<file path="src/rtl/bp_pkg.sv">
// Package shared by the gshare predictor and its branch resolve queue.
// Holds the predictor widths, the queued prediction record and the queue FSM states.
package bp_pkg;

    localparam int unsigned PC_W   = 7;
    localparam int unsigned HIST_W = 7;

    // One issued prediction, as captured at predict time.
    typedef struct packed {
        logic [PC_W-1:0]   pc;
        logic [HIST_W-1:0] history;
        logic              pred_taken;
    } bp_entry_t;

    typedef enum logic {
        RUN   = 1'b0,
        FLUSH = 1'b1
    } brq_state_e;

endpackage

</file>
<file path="src/rtl/brq_storage.sv">
// brq_storage: DEPTH x bp_entry_t register array for the branch resolve queue.
// Ports:
//   clk   - clock, rising edge
//   we    - write enable
//   waddr - write index
//   wdata - entry to write
//   raddr - read index (combinational read)
//   rdata - entry at raddr
// Contents are not reset; occupancy is tracked by the owner.
module brq_storage
    import bp_pkg::*;
#(
    parameter int unsigned DEPTH = 8
) (
    input  logic                     clk,
    input  logic                     we,
    input  logic [$clog2(DEPTH)-1:0] waddr,
    input  bp_entry_t                wdata,
    input  logic [$clog2(DEPTH)-1:0] raddr,
    output bp_entry_t                rdata
);

    bp_entry_t mem [DEPTH];

    always_ff @(posedge clk) begin
        if (we) begin
            mem[waddr] <= wdata;
        end
    end

    assign rdata = mem[raddr];

endmodule

</file>
<file path="src/rtl/branch_resolve_queue.sv">
// branch_resolve_queue: in-order queue of issued gshare predictions. Retires entries
// against resolved outcomes, drives the predictor training interface, and on a
// mispredict drops all younger (wrong-path) entries and pulses flush for one cycle.
// Ports:
//   clk, rst                      - clock, synchronous active-high reset
//   enq_valid/pc/history/pred_taken, enq_ready  - prediction capture
//   resolve_valid/taken, resolve_ready          - oldest branch outcome
//   train_valid/taken/mispredicted/history/pc   - registered training strobe + data
//   flush                         - one-cycle wrong-path flush
//   count                         - occupancy
//   stat_resolved, stat_mispred   - statistics counters
// Optional feature: define BRQ_STATS_EN to build the saturating statistics counters;
// otherwise the stat outputs are tied to 0.
module branch_resolve_queue
    import bp_pkg::*;
#(
    parameter int unsigned DEPTH  = 8,
    parameter int unsigned PC_W   = bp_pkg::PC_W,
    parameter int unsigned HIST_W = bp_pkg::HIST_W,
    parameter int unsigned CNT_W  = 16
) (
    input  logic                     clk,
    input  logic                     rst,
    input  logic                     enq_valid,
    input  logic [PC_W-1:0]          enq_pc,
    input  logic [HIST_W-1:0]        enq_history,
    input  logic                     enq_pred_taken,
    output logic                     enq_ready,
    input  logic                     resolve_valid,
    input  logic                     resolve_taken,
    output logic                     resolve_ready,
    output logic                     train_valid,
    output logic                     train_taken,
    output logic                     train_mispredicted,
    output logic [HIST_W-1:0]        train_history,
    output logic [PC_W-1:0]          train_pc,
    output logic                     flush,
    output logic [$clog2(DEPTH):0]   count,
    output logic [CNT_W-1:0]         stat_resolved,
    output logic [CNT_W-1:0]         stat_mispred
);

    localparam int unsigned PTR_W = $clog2(DEPTH);
    localparam int unsigned OCC_W = PTR_W + 1;
    localparam logic [OCC_W-1:0] FULL = OCC_W'(DEPTH);

    logic [PTR_W-1:0] head_q, head_d, tail_q, tail_d;
    logic [OCC_W-1:0] count_q, count_d;
    brq_state_e       state_q, state_d;
    bp_entry_t        wr_entry, rd_entry;
    logic             enq_fire, res_fire, mispredict;

    assign enq_ready     = (state_q == RUN) && (count_q != FULL);
    assign resolve_ready = (count_q != '0);
    assign enq_fire      = enq_valid && enq_ready;
    assign res_fire      = resolve_valid && resolve_ready;
    assign mispredict    = res_fire && (resolve_taken != rd_entry.pred_taken);
    assign flush         = (state_q == FLUSH);
    assign count         = count_q;

    assign wr_entry = '{pc: enq_pc, history: enq_history, pred_taken: enq_pred_taken};

    brq_storage #(
        .DEPTH (DEPTH)
    ) u_storage (
        .clk   (clk),
        // A same-cycle enqueue during a mispredict is wrong-path; don't write it.
        .we    (enq_fire && !mispredict),
        .waddr (tail_q),
        .wdata (wr_entry),
        .raddr (head_q),
        .rdata (rd_entry)
    );

    // Pointer/occupancy next state. Full vs empty is told apart by count only.
    always_comb begin
        head_d  = head_q;
        tail_d  = tail_q;
        count_d = count_q;
        if (mispredict) begin
            head_d  = '0;
            tail_d  = '0;
            count_d = '0;
        end else begin
            if (res_fire) head_d = head_q + PTR_W'(1);
            if (enq_fire) tail_d = tail_q + PTR_W'(1);
            case ({enq_fire, res_fire})
                2'b10:   count_d = count_q + OCC_W'(1);
                2'b01:   count_d = count_q - OCC_W'(1);
                default: count_d = count_q;
            endcase
        end
    end

    // FLUSH lasts exactly one cycle so the predictor can restore its GHR.
    always_comb begin
        state_d = state_q;
        unique case (state_q)
            RUN:     if (mispredict) state_d = FLUSH;
            FLUSH:   state_d = RUN;
            default: state_d = RUN;
        endcase
    end

    always_ff @(posedge clk) begin
        if (rst) begin
            state_q <= RUN;
            head_q  <= '0;
            tail_q  <= '0;
            count_q <= '0;
        end else begin
            state_q <= state_d;
            head_q  <= head_d;
            tail_q  <= tail_d;
            count_q <= count_d;
        end
    end

    // Training outputs: data fields hold when no resolve is accepted.
    always_ff @(posedge clk) begin
        if (rst) begin
            train_valid        <= 1'b0;
            train_taken        <= 1'b0;
            train_mispredicted <= 1'b0;
            train_history      <= '0;
            train_pc           <= '0;
        end else begin
            train_valid <= res_fire;
            if (res_fire) begin
                train_taken        <= resolve_taken;
                train_mispredicted <= mispredict;
                train_history      <= rd_entry.history;
                train_pc           <= rd_entry.pc;
            end
        end
    end

`ifdef BRQ_STATS_EN
    logic [CNT_W-1:0] stat_resolved_q, stat_mispred_q;

    always_ff @(posedge clk) begin
        if (rst) begin
            stat_resolved_q <= '0;
            stat_mispred_q  <= '0;
        end else begin
            if (res_fire && (stat_resolved_q != '1)) stat_resolved_q <= stat_resolved_q + 1'b1;
            if (mispredict && (stat_mispred_q != '1)) stat_mispred_q <= stat_mispred_q + 1'b1;
        end
    end

    assign stat_resolved = stat_resolved_q;
    assign stat_mispred  = stat_mispred_q;
`else
    assign stat_resolved = '0;
    assign stat_mispred  = '0;
`endif

endmodule

</file>
<file path="config.mk">
export PLATFORM = asap7
export DESIGN_NAME = branch_resolve_queue
export DESIGN_NICKNAME = d
export VERILOG_FILES = /design/src/rtl/bp_pkg.sv /design/src/rtl/brq_storage.sv /design/src/rtl/branch_resolve_queue.sv
export SDC_FILE = /design/constraint.sdc
export NUM_CORES = 1
export LEC_CHECK = 0
export ABC_AREA = 1
export BUFFER_PORTS_ARGS = -buffer_cell BUFx2_ASAP7_75t_R
export CORE_ASPECT_RATIO = 1.2
export CORE_MARGIN = 3
export CORE_UTILIZATION = 35
export CORNER = BC
export CTS_CLUSTER_SIZE = 28
export DETAILED_ROUTE_END_ITERATION = 8
export GPL_ROUTABILITY_DRIVEN = 0
export GPL_TIMING_DRIVEN = 0
export PLACE_DENSITY = 0.52
export SYNTH_ARGS = -nofsm -noshare
export SYNTH_HDL_FRONTEND = slang
export SYNTH_SLANG_ARGS = --single-unit
</file>
<file path="constraint.sdc">
# times in ps, capacitances in fF
create_clock -name clk -period 460 [get_ports clk]
set_input_delay 92 -clock clk [delete_from_list [all_inputs] [get_ports clk]]
set_output_delay 92 -clock clk [all_outputs]
set_load 5 [all_outputs]
</file>
# Word level (Yosys, flattened, before mapping)
# Memories as Yosys holds them, arrays and structs flattened. A register that Yosys moved wholly into a read port is not among the register bits.
# Index checks and enable logic that the tools add are counted.
[totals] word_cells=35 in_bits=20 memories=1 ramBits=120 regBits=28 output_inout_bits=56
[classes] n_reduce_logical=9 addsub=4 n_bitwise=1 n_mux=7 eq_ne=4
[memory_table] memory="u_storage.mem" words=8 width=15 rd=1 rd_clocked_by_memory_dff=1 wr=1 line="brq_storage.sv:23" text="bp_entry_t mem [DEPTH];"
[ops] cell="$pmux 4 s2" count=1
[ops] cell="$add 3x1->3 const B" count=2
[ops] cell="$mux 3" count=2
[ops] cell="$logic_and 1x1->1" count=5
[ops] cell="$add 4x1->4 const B" count=1
[ops] cell="$ne 4x4->1 const B" count=1
[ops] cell="$reduce_bool 4->1" count=1
[ops] cell="$sub 4x1->4 const B" count=1
[ops] cell="$mux 1" count=3
[ops] cell="$eq 2x1->1 const B" count=1
[ops] cell="$eq 2x2->1 const B" count=1
[ops] cell="$pmux 1 s2" count=1
[ops] cell="$reduce_bool 2->1" count=1
[ops] cell="$reduce_or 2->1" count=1
[ops] cell="$logic_not 1->1" count=1
[ops] cell="$ne 1x1->1" count=1
[ops] cell="$not 1->1" count=1

# Logic depth before layout (Yosys ltp)
# Gate-level depths: netlist (run 1).
[depth] word_depth=7 mapped_depth=13 depth_no_buf=11

# Modules after synthesis
# Synthesis (run 1) repeated with hierarchy kept, for this count alone.
[hier_totals] cells_unflattened=933 hier_area_um2=113.360
[by_module_without_submodules] mod="brq_storage" instances=1 cells_per_inst=740 area_per_inst_um2=91.154 seq_area_each_um2=34.992
[by_module_without_submodules] mod="branch_resolve_queue" instances=1 cells_per_inst=193 area_per_inst_um2=22.205 seq_area_each_um2=8.165

# Least setup slack after synthesis (run 1)
# Ideal clock, no wire load.
[synth_timing] path_kind="input -> register" from="in enq_valid" to="mem u_storage.mem[3][0] (netlist name)" n_path_buf=1 required_ps=450.4 path_slack_ps=215.7 arrival_time_ps=234.7 setup_time_ps=9.6 cell_stages=7 cell_sequence="AND3x1 -> NAND2x1 -> INVx1 -> OAI21x1 -> BUFx6f -> OAI21x1 -> NAND2x2"
[synth_via] elab_chain_cells=4
[synth_lines] element="start: declaration" line="branch_resolve_queue.sv:24" text="input logic enq_valid,"
[synth_lines] element="$logic_and 1x1->1" line="branch_resolve_queue.sv:55" text="assign enq_fire = enq_valid && enq_ready;"
[synth_lines] element="$logic_and 1x1->1" line="branch_resolve_queue.sv:68" text=".we (enq_fire && !mispredict),"
[synth_lines] element="$mux 1" line="brq_storage.sv:26" text="if (we) begin"
[synth_lines] element="$mux 1 (implied by the code)" line="brq_storage.sv:27" text="mem[waddr] <= wdata;"
[synth_lines] element="end: declaration" line="brq_storage.sv:23"
# No other way between the ends.

# Final worst setup path (run 1)
[layout_timing] from="reg count_q[1], in the netlist count[1]" to="out enq_ready"
[layout_via] elab_chain_cells=2
[layout_lines] element="start: declaration" line="branch_resolve_queue.sv:48" text="logic [OCC_W-1:0] count_q, count_d;"
[layout_lines] element="start signal: assignment" line="branch_resolve_queue.sv:115" text="count_q <= count_d;"
[layout_lines] element="$ne 4x4->1" line="branch_resolve_queue.sv:53" text="assign enq_ready = (state_q == RUN) && (count_q != FULL);"
[layout_lines] element="$logic_and 1x1->1" line="branch_resolve_queue.sv:53"
[layout_lines] element="end: declaration" line="branch_resolve_queue.sv:28" text="output logic enq_ready,"
# No other way between the ends.

==> out/metrics.yaml, run 1 <==
outcome:
  status: "finished clean"
die:
  rows: 78
  die_area_um2: 654
  ios: 76
  start_util_pct: 35.7
  core_um2: 374
  die_h_um: 27.4
  die_w_um: 23.8
logic_synthesis:
  ys.warnings.count: 1
  syn_area_um2: 134
  synth_async_sr_flop_share_pct: 0
  syn_avg_cell_area_um2: 0.127
  yosysTopAreaCellShare_pct: 32.9
  synthTopCellsByArea: "DFFHQNx1 (33%), NAND3x1 (14%), OAI21x1 (11%)"
  synth.distinct_cells: 28
  synthFlopType: "DFFHQNx1"
  synth_largest_area_cell: "DFFHQNx1"
  synthCells: 1057
  synth_commonest_cells: "DFFHQNx1 (151), INVx1 (144), OAI21x1 (129)"
  synth-seq-cells: 151
  synth_most_common_cell: "DFFHQNx1"
  yosysSeqAreaShare_pct: 32.9
routing:
  vias: 8697
  drt_iter0_markers: 144
  drc_errors: 0
  viasPerCell: 6.68
  wl_um: 3340
  first_pass_iters: 4
  ant_nets: 0
  wl_per_cell_um: 2.56
clock_tree:
  htree_levels: 4
  ctsRootBufferMaster: "BUFx4"
  cts_tree: "built"
  cts_hold_buf: 0
  clk_pin_slew_ps: 12
  cts_setup_buffers: 0
  cts_sinks: 151
  cts_made_buffers: 17
  cts_resized: 0
  clk_latency_ps: 66
  clk_path_buf_depth: 2
timing:
  finalSetupTns_ps: 0
  min_period_over_period_pct: 59.0
  slew_violations: 0
  finalHoldViolCount: 0
  worst_pin_slew_ps: 88.6
  rsz0062_at_grt: "no"
  finClkSkew_ps: 4.96
  fmax_mhz: 3680
  hold_ws_ps: 42.8
  layout_min_cycle_time_ps: 272
  setup_viol: 0
  relSlewSlack_pct: 72.3
setup_path:
  arrival_ps: 180
  crit_type: "flip-flop to primary output"
  critPathLaunchType: "flip-flop"
  slowest_stage: "DFFHQNx1"
  cp_slowest_stage_delay_ps: 41
  worstPathCellList: "AND2x2 -> NAND2x1 -> OA21x2 -> BUFx2"
  crit_family: "flip-flops"
  path_max_fanout: 3
  cp.required_ps: 368
  worst_setup_path_end_kind: "primary output"
  worst-path-buf-inv: 1
worst_hold_path:
  hold_class: "flip-flop to flip-flop"
place:
  portBuffers: 27
  hpwlAfterDp_um: 2470
  dpl.cell_count: 1271
global_route:
  grt_pass1_wl_um: 4880
  grt_pass1_vias: 7781
  grt_max_degree: 17
  gr-total-overflow: 0
  track_usage_pct: 6.15
power_and_ir_drop:
  leakage_nw: 94.8
  ir_worst_vdd_uv: 3830
  powerDensity_nw_per_um2: 18500
cells_and_area:
  final_util_pct: 39.6
  drive_above_1_share_pct: 25.3
  antenna_cells: 0
  area_delta_synth_final_pct: 10.7
  num-nets-final: 1155
  stdcell_count: 1302
flow_run:
  drv_cap: 0
## cells by family after synthesis
logic type	after synthesis	synth area share (%)
buffers and inverters	274	12.7
xor gates and xnor gates	6	0.720
other	1	0.0327
AOI/OAI and AO/OA	301	23.7
adders and majority gates	1	0.153
and+or+nand+nor	323	29.8
DFF	151	32.9
## final cells by class
type / count / area, µm²
fill: 1914 / 226
multi-input combinational: 631 / 72.7
sequential: 151 / 44.0
buffer: 125 / 10.2
inverter: 149 / 6.71
clock buffer: 25 / 5.98
tap: 156 / 4.55
timing repair buffer: 27 / 1.97
tie: 32 / 1.40
clock inverter: 6 / 0.467
## metal layers
metal | routed length [µm] | vias up | global-route usage [%] | share of wire (%)
M1 | - | 3471 | - | -
M2 | 1430 | 4845 | 14.5 | 43
M3 | 1540 | 330 | 11.6 | 46
M4 | 281 | 51 | 2.33 | 8.4
M5 | 78 | 0 | 1.51 | 2.3
M6 | 0 | 0 | 0 | 0
M7 | 0 | - | 0 | 0
## sequential cells by signal (all words and copies together) (netlist names), named ones only
register and count:
flush 1, train_history 7, train_taken 1, train_valid 1, train_mispredicted 1, count 4
train_pc 7, tail_q 3, u_storage.mem 120, head_q 3
## placed cells by master (no fill, tap or decap), drive strengths merged
master,count
AND3,4
OAI21,129
INV,155
AOI21,26
AO21,101
OR2,1
OA21,31
XNOR2,2
NAND3,120
DFFHQN,151
NOR2,20
FA,1
BUF,177
AND2,2
TIELO,32
XOR2,4
AND4,3
NAND2,173
OA211,14
## stage by stage
| step | instance area [µm²] | power, mW | setup WS, ps |
|---|---|---|---|
| final | 148 | 2.74 | 188 |
| after global routing | 148 | 2.83 | 181 |
| after CTS | 148 | 2.76 | 186 |
| after detailed placement | 142 | 2.17 | 176 |
| after global placement | 142 | 2.17 | 177 |
| after floorplan | 135 | 1.98 | 216 |
## power breakdown
group / internal, mW / leakage [nW] / switching [mW] / total [mW]
combinational: 0.484 / 64.7 / 0.823 / 1.31
sequential: 0.768 / 23.9 / 0.0760 / 0.844
clock: 0.379 / 6.18 / 0.215 / 0.594
## worst paths after layout
path / startpoint / slack (ps) / cells after the start / to
max: count[1] / 188 / 4 / enq_ready
min: u_storage.mem[6][8] / 43 / 3 / u_storage.mem[6][8]
max reg2reg: flip-flop / 196 / 11 / u_storage.mem[5][3]
min reg2reg: u_storage.mem[6][8] / 43 / 3 / u_storage.mem[6][8]
## tightest hold or removal path, cell delays in order (launching register included)
cell      delay (ps)
DFFHQNx1          35
INVx1              8
OAI21x1            6
NAND2x1            6
No activity file was read; power rests on OpenSTA's default activity.
==> inputs of run 2 (changes only) <==
Settings changed: ABC_AREA 1 to 0, PLACE_DENSITY 0.52 to 0.53.
Clock period 460 ps to 255 ps, I/O delays scaled along.
==> out/metrics.yaml, run 2 <==
cells_and_area:
  drive_above_1_share_pct: 33.9
  area_delta_synth_final_pct: 13.8
  top_regs: "u_storage.mem x120, train_history x7, train_pc x7"
  largest_reg_flops: 120
  layout_commonest_cell: "INVx1"
  num-nets-final: 952
  final_util_pct: 41.0
  top_register: "u_storage.mem"
  stdcell_count: 1079
  mostFrequentLayoutCells: "INVx1 (154), DFFHQNx1 (151), BUFx2 (130), AO32x1 (119), OA211x2 (80)"
  antenna_cells: 0
worst_hold_path:
  hold_class: "input port to flip-flop"
  hold_depth: 3
setup_path:
  crit_type: "flip-flop to flip-flop"
  path_max_fanout: 10
  crit_end: "u_storage.mem[1][14]"
  worst_setup_path_end_kind: "flip-flop"
  cp.required_ps: 308
  reg2reg_to: "u_storage.mem[1][14]"
  regToRegSetupSlack_ps: 7
  critPathLaunchType: "flip-flop"
  arrival_ps: 301
  rr_worst_depth: 9
logic_synthesis:
  synthTopCellsByArea: "DFFHQNx1 (42%), AO32x1 (13%), OA211x2 (9.0%)"
  synth_largest_area_cell: "DFFHQNx1"
  yosysTopAreaCellShare_pct: 42.5
  synth.distinct_cells: 32
  yosysSeqAreaShare_pct: 42.5
  syn_avg_cell_area_um2: 0.124
  ys.warnings.count: 1
  synthFlopType: "DFFHQNx1"
  synth_commonest_cells: "INVx1 (154), DFFHQNx1 (151), AO32x1 (119)"
  synthCells: 836
  syn_area_um2: 104
  synth_async_sr_flop_share_pct: 0
  synth_most_common_cell: "INVx1"
  synth-seq-cells: 151
power_and_ir_drop:
  comb_power_share_pct: 42.2
  seqPwrFrac_pct: 36.4
  switchingPower_mw: 1.48
  leakage_nw: 77.2
  powerDensity_nw_per_um2: 35600
  pwr-share-clk_pct: 21.5
  ir_worst_vdd_uv: 8910
  p_sw_share_pct: 35.1
  p_int_mw: 2.73
routing:
  ant_nets: 0
  drt_iter0_markers: 166
  drc_errors: 0
  wl_um: 2840
  viasPerCell: 7.30
  first_pass_iters: 4
  wl_per_cell_um: 2.63
  vias: 7874
timing:
  finClkSkew_ps: 4.52
  worst_pin_slew_ps: 57.9
  setup_viol: 0
  fmax_mhz: 4030
  slew_violations: 0
  finalHoldViolCount: 0
  layout_min_cycle_time_ps: 248
  relSlewSlack_pct: 81.9
  rsz0062_at_grt: "no"
  min_period_over_period_pct: 97.3
  hold_ws_ps: 9.04
die:
  core_um2: 288
  die_h_um: 24.9
  start_util_pct: 36.1
  ios: 76
  die_area_um2: 540
  die_w_um: 21.7
  rows: 68
place:
  hpwlAfterDp_um: 2170
  portBuffers: 42
  dpl.cell_count: 1045
global_route:
  grt_pass1_vias: 6817
  track_usage_pct: 6.17
  gr-usage-m4_pct: 2.37
  m2_usage_pct: 13.6
  gr-total-overflow: 0
  gr-usage-m3_pct: 12.3
  grt_max_degree: 17
  grt_pass1_wl_um: 4110
  grt-busiest-layer: "M2"
flow_run:
  drv_cap: 0
clock_tree:
  cts_hold_buf: 0
  clk_latency_ps: 63
  clk_pin_slew_ps: 13
  ctsRootBufferMaster: "BUFx4"
  cts_tree: "built"
  htree_levels: 4
  cts_sinks: 151
  cts_made_buffers: 17
  clk_path_buf_depth: 2
outcome:
  status: "finished clean"
-- run 2: changes by cell type after synthesis, sizes merged, moves of 66 or more --
cell   delta
AO21     -84
AO32    +119
NAND2   -101
NAND3   -119
OA211    +66
OAI21   -125
-- run 2: power by group through the flow --
stage / logic, mW / clock network [mW] / registers [mW]
6_report: 1.77 / 0.902 / 1.53
5_1_grt: 1.86 / 0.937 / 1.54
4_1_cts: 1.77 / 0.909 / 1.53
3_5_place_dp: 1.76 / 0 / 1.56
3_3_place_gp: 1.75 / 0 / 1.56
2_1_floorplan: 1.45 / 0 / 1.55
-- run 2: repair_timing --
action / 4_1_cts / 5_1_grt
endpoints found under the hold margin: 0 / 0
endpoints found under the setup margin: 9 / 116
setup buffers: 2 / 1
pin swaps: 1 / 1
gates resized for setup: 0 / 1
-- run 2: kinds of logic after synthesis --
logic type	share of synthesized area, %
AO/OA/AOI/OAI	26.8
XOR/XNOR	1.08
adder cells (fa/ha/maj)	0.197
buffers and inverters	13.6
flip-flops	42.5
other	0.0422
AND/OR/NAND/NOR	15.9
-- run 2: critical path, cell delays in order (launching register included) --
cell and delay (ps):
DFFHQNx1 37, BUFx6f 17, BUFx4f 19, OA211x2 26, AOI211x1 14, BUFx6f 18, OR3x1 21, AND3x1 29
BUFx2 27, AO32x1 23
-- run 2: layer usage --
layer | vias to the layer above | routed length (µm)
M2 | 4342 | 1140
M7 | - | 0
M1 | 3063 | -
M4 | 49 | 287
M6 | 0 | 0
M5 | 0 | 70
M3 | 420 | 1340
-- run 2: final cells by class --
class | count | area, µm²
Tie cell | 32 | 1.40
Clock buffer | 24 | 4.69
Sequential cell | 151 | 44.0
Timing Repair Buffer | 45 | 3.38
Tap cell | 136 | 3.97
Multi-Input combinational cell | 434 | 45.6
Clock inverter | 7 | 0.860
Inverter | 154 | 6.74
Fill cell | 1540 | 170
Buffer | 96 | 7.33
-- run 2: through the flow --
stage          power (mW)  setup WS, ps  instance area, µm²  setup TNS, ps
6_report             4.21          6.94                 118              0
5_1_grt              4.34        0.0427                 118              0
4_1_cts              4.21         0.592                 118              0
3_5_place_dp         3.32         -3.97                 112          -81.9
3_3_place_gp         3.31         -4.69                 112          -99.6
2_1_floorplan        3.00          25.9                 105              0
-- run 2: how the worst min path moves through the flow --
stage	start	to	slack, ps
after floorplan	u_storage.mem[3][10]	u_storage.mem[3][10]	42
final	rst	count[0]	9
after global placement	u_storage.mem[3][5]	u_storage.mem[3][5]	43
after global routing	rst	count[0]	7
after CTS	rst	count[0]	7
after detailed placement	u_storage.mem[7][3]	u_storage.mem[7][3]	43
==> inputs of run 3 (changes only) <==
Settings changed: SYNTH_HIERARCHICAL set to 1, SYNTH_MINIMUM_KEEP_SIZE set to 0.
==> out/metrics.yaml, run 3 <==
die:
  rows: 67
  die_w_um: 21.4
  start_util_pct: 35.9
  die_h_um: 24.5
  ios: 76
  die_area_um2: 524
  core_um2: 277
power_and_ir_drop:
  ir_worst_vdd_uv: 9650
  seqPwrFrac_pct: 37.7
  pwr-share-clk_pct: 22.0
  p_int_mw: 2.90
  leakage_nw: 86.6
  comb_power_share_pct: 40.2
  switchingPower_mw: 1.42
  powerDensity_nw_per_um2: 36000
  p_total_mw: 4.32
  p_sw_share_pct: 32.8
setup_path:
  reg2reg_to: "u_storage/mem[4][6]"
  rr_worst_depth: 14
  timing.rr.start: "head_q[0]"
  critPathLaunchType: "flip-flop"
  path_max_fanout: 7
  cp.required_ps: 310
  regToRegSetupSlack_ps: -51
  crit_type: "flip-flop to flip-flop"
  worst_setup_path_end_kind: "flip-flop"
  arrival_ps: 361
  startpoint: "head_q[0]"
flow_run:
  drv_cap: 0
outcome:
  violations: "setup timing"
  status: "finished, violations left"
timing:
  relSlewSlack_pct: 82.7
  finalHoldViolCount: 0
  slew_violations: 0
  rsz0062_at_grt: "yes"
  setup_viol: 131
  fin_ws_ps: -51.1
  finClkSkew_ps: 4.42
  fmax_mhz: 3270
  worst_pin_slew_ps: 55.5
  layout_min_cycle_time_ps: 306
  min_period_over_period_pct: 120
  hold_ws_ps: 7.12
routing:
  wl_m2_um: 1030
  drc_errors: 0
  wl_um: 2510
  ant_nets: 0
  viasPerCell: 6.46
  wl_m3_um: 1190
  drt_iter0_markers: 114
  vias: 6844
  first_pass_iters: 4
  dr_wl_m4_um: 221
  wl_per_cell_um: 2.36
logic_synthesis:
  synthCells: 792
  ys.warnings.count: 33
  syn_avg_cell_area_um2: 0.126
  synth.distinct_cells: 29
  synth-seq-cells: 148
  synthFlopType: "DFFHQNx1"
  yosysSeqAreaShare_pct: 43.4
  synth_most_common_cell: "DFFHQNx1"
  synth_async_sr_flop_share_pct: 0
  synth_commonest_cells: "DFFHQNx1 (148), NAND2x1 (107), INVx1 (97)"
  yosysTopAreaCellShare_pct: 43.4
  synth_largest_area_cell: "DFFHQNx1"
  synthTopCellsByArea: "DFFHQNx1 (43%), NAND2x1 (9.4%), OA211x2 (8.9%)"
  syn_area_um2: 99.6
cells_and_area:
  area_delta_synth_final_pct: 20.6
  drive_above_1_share_pct: 38.9
  fin_area_um2: 120
  largest_reg_flops: 120
  final_util_pct: 43.3
  layout_commonest_cell: "DFFHQNx1"
  mostFrequentLayoutCells: "DFFHQNx1 (147), INVx1 (93), NAND2x1 (91), BUFx2 (89), AO21x1 (78)"
  num-nets-final: 934
  antenna_cells: 0
  top_register: "u_storage/mem"
  fill_cells: 1441
  top_regs: "u_storage/mem x120, train_history x7, train_pc x7"
clock_tree:
  ctsRootBufferMaster: "BUFx4"
  clk_pin_slew_ps: 13
  cts_made_buffers: 17
  clk_path_buf_depth: 2
  clk_latency_ps: 64
  cts_tree: "built"
  htree_levels: 4
  cts_sinks: 148
place:
  place_ws_ps: -83.7
  place_area_um2: 109
  hpwlAfterDp_um: 1830
  portBuffers: 43
global_route:
  grt_max_degree: 17
  grt_pass1_wl_um: 3640
  track_usage_pct: 5.73
  grt_pass1_vias: 6097
  gr-total-overflow: 0
worst_hold_path:
  hold_class: "input port to flip-flop"
  min-delay-start: "rst"
  holdPathEnd: "train_mispredicted"
  hold_depth: 3
## run 3: changes by cell type in the layout (fill, tap and decap cells not counted), moves of 19 or more
cell	previous run	this run
BUFx2	130	89
NOR2x1	5	77
BUFx6f	4	31
OA21x2	11	50
INVx1	154	93
AO21x1	17	78
AO32x1	119	0
AND2x2	41	5
NAND2x1	72	91
OR3x1	38	17
## run 3: layout make-up
type	count	area, µm²	area share, %
repair buffers	70	5.98	4.98
clock buffers	25	5.13	4.28
flip-flops and latches	148	43.2	36.0
inverters	99	4.43	3.69
tie cells	32	1.40	1.17
well taps	134	3.91	3.26
plain buffers	79	8.50	7.08
clock inverters	7	0.642	0.534
multi-input cells	466	46.9	39.0
## run 3: worst max path at each step
stage	to	slack (ps)	depth (start not counted)
after floorplan	u_storage/mem[2][3]	-52	14
after global placement	u_storage/mem[4][6]	-85	13
after global routing	u_storage/mem[4][0]	-58	14
after detailed placement	u_storage/mem[4][4]	-84	13
final	u_storage/mem[4][6]	-51	14
after CTS	u_storage/mem[4][0]	-52	14
## run 3: through the flow
stage,std cells,TNS [ps]
after CTS,1057,-5746
after global routing,1060,-6753
final,1060,-5873
after global placement,1000,-8866
after floorplan,823,-4645
after detailed placement,1000,-8683
## run 3: logic make-up (layout without fill, tap and decap cells)
family | Yosys count | in the layout | synth area share (%)
adder cells (fa/ha/maj) | 1 | 1 | 0.205
other | 1 | 32 | 0.0439
flip-flops | 148 | 148 | 43.4
AND/OR/NAND/NOR | 251 | 252 | 22.9
buffers and inverters | 178 | 280 | 11.1
XOR/XNOR | 8 | 8 | 1.36
AO/OA/AOI/OAI | 205 | 205 | 21.0
## run 3: repair_timing
item / in CTS / in global routing
hold buffers: 1 / 0
setup buffers: 10 / 3
endpoints found under the hold margin: 1 / 0
cloned: 14 / 1
resized for setup: 49 / 22
setup endpoints to repair: 131 / 133
pin swaps: 6 / 6
## run 3: routing by layer
metal / vias up / track usage (%) / share of wire (%)
M7: - / 0 / 0
M6: 0 / 0 / 0
M5: 0 / 1.28 / 2.4
M4: 46 / 2.61 / 8.8
M3: 250 / 11.3 / 48
M2: 3783 / 12.6 / 41
M1: 2765 / - / -
## run 3: power groups by stage
stage / sequential, mW / combinational [mW] / clock (mW)
floorplan: 1.65 / 1.36 / 0
global placement: 1.67 / 1.60 / 0
detailed placement: 1.67 / 1.60 / 0
CTS: 1.63 / 1.71 / 0.960
global route: 1.65 / 1.82 / 0.989
finish: 1.63 / 1.74 / 0.951
## run 3: worst max-delay path, cell delays in order (launching register included)
cell,delay [ps]
DFFHQNx1,41
INVx2,14
BUFx6f,19
BUFx12f,14
NAND2x1,5
OA211x2,28
OR4x1,24
XNOR2x2,21
OR3x2,14
AND2x4,16
INVx3,6
OR4x2,39
BUFx6f,21
NAND2x1,10
OA21x2,16
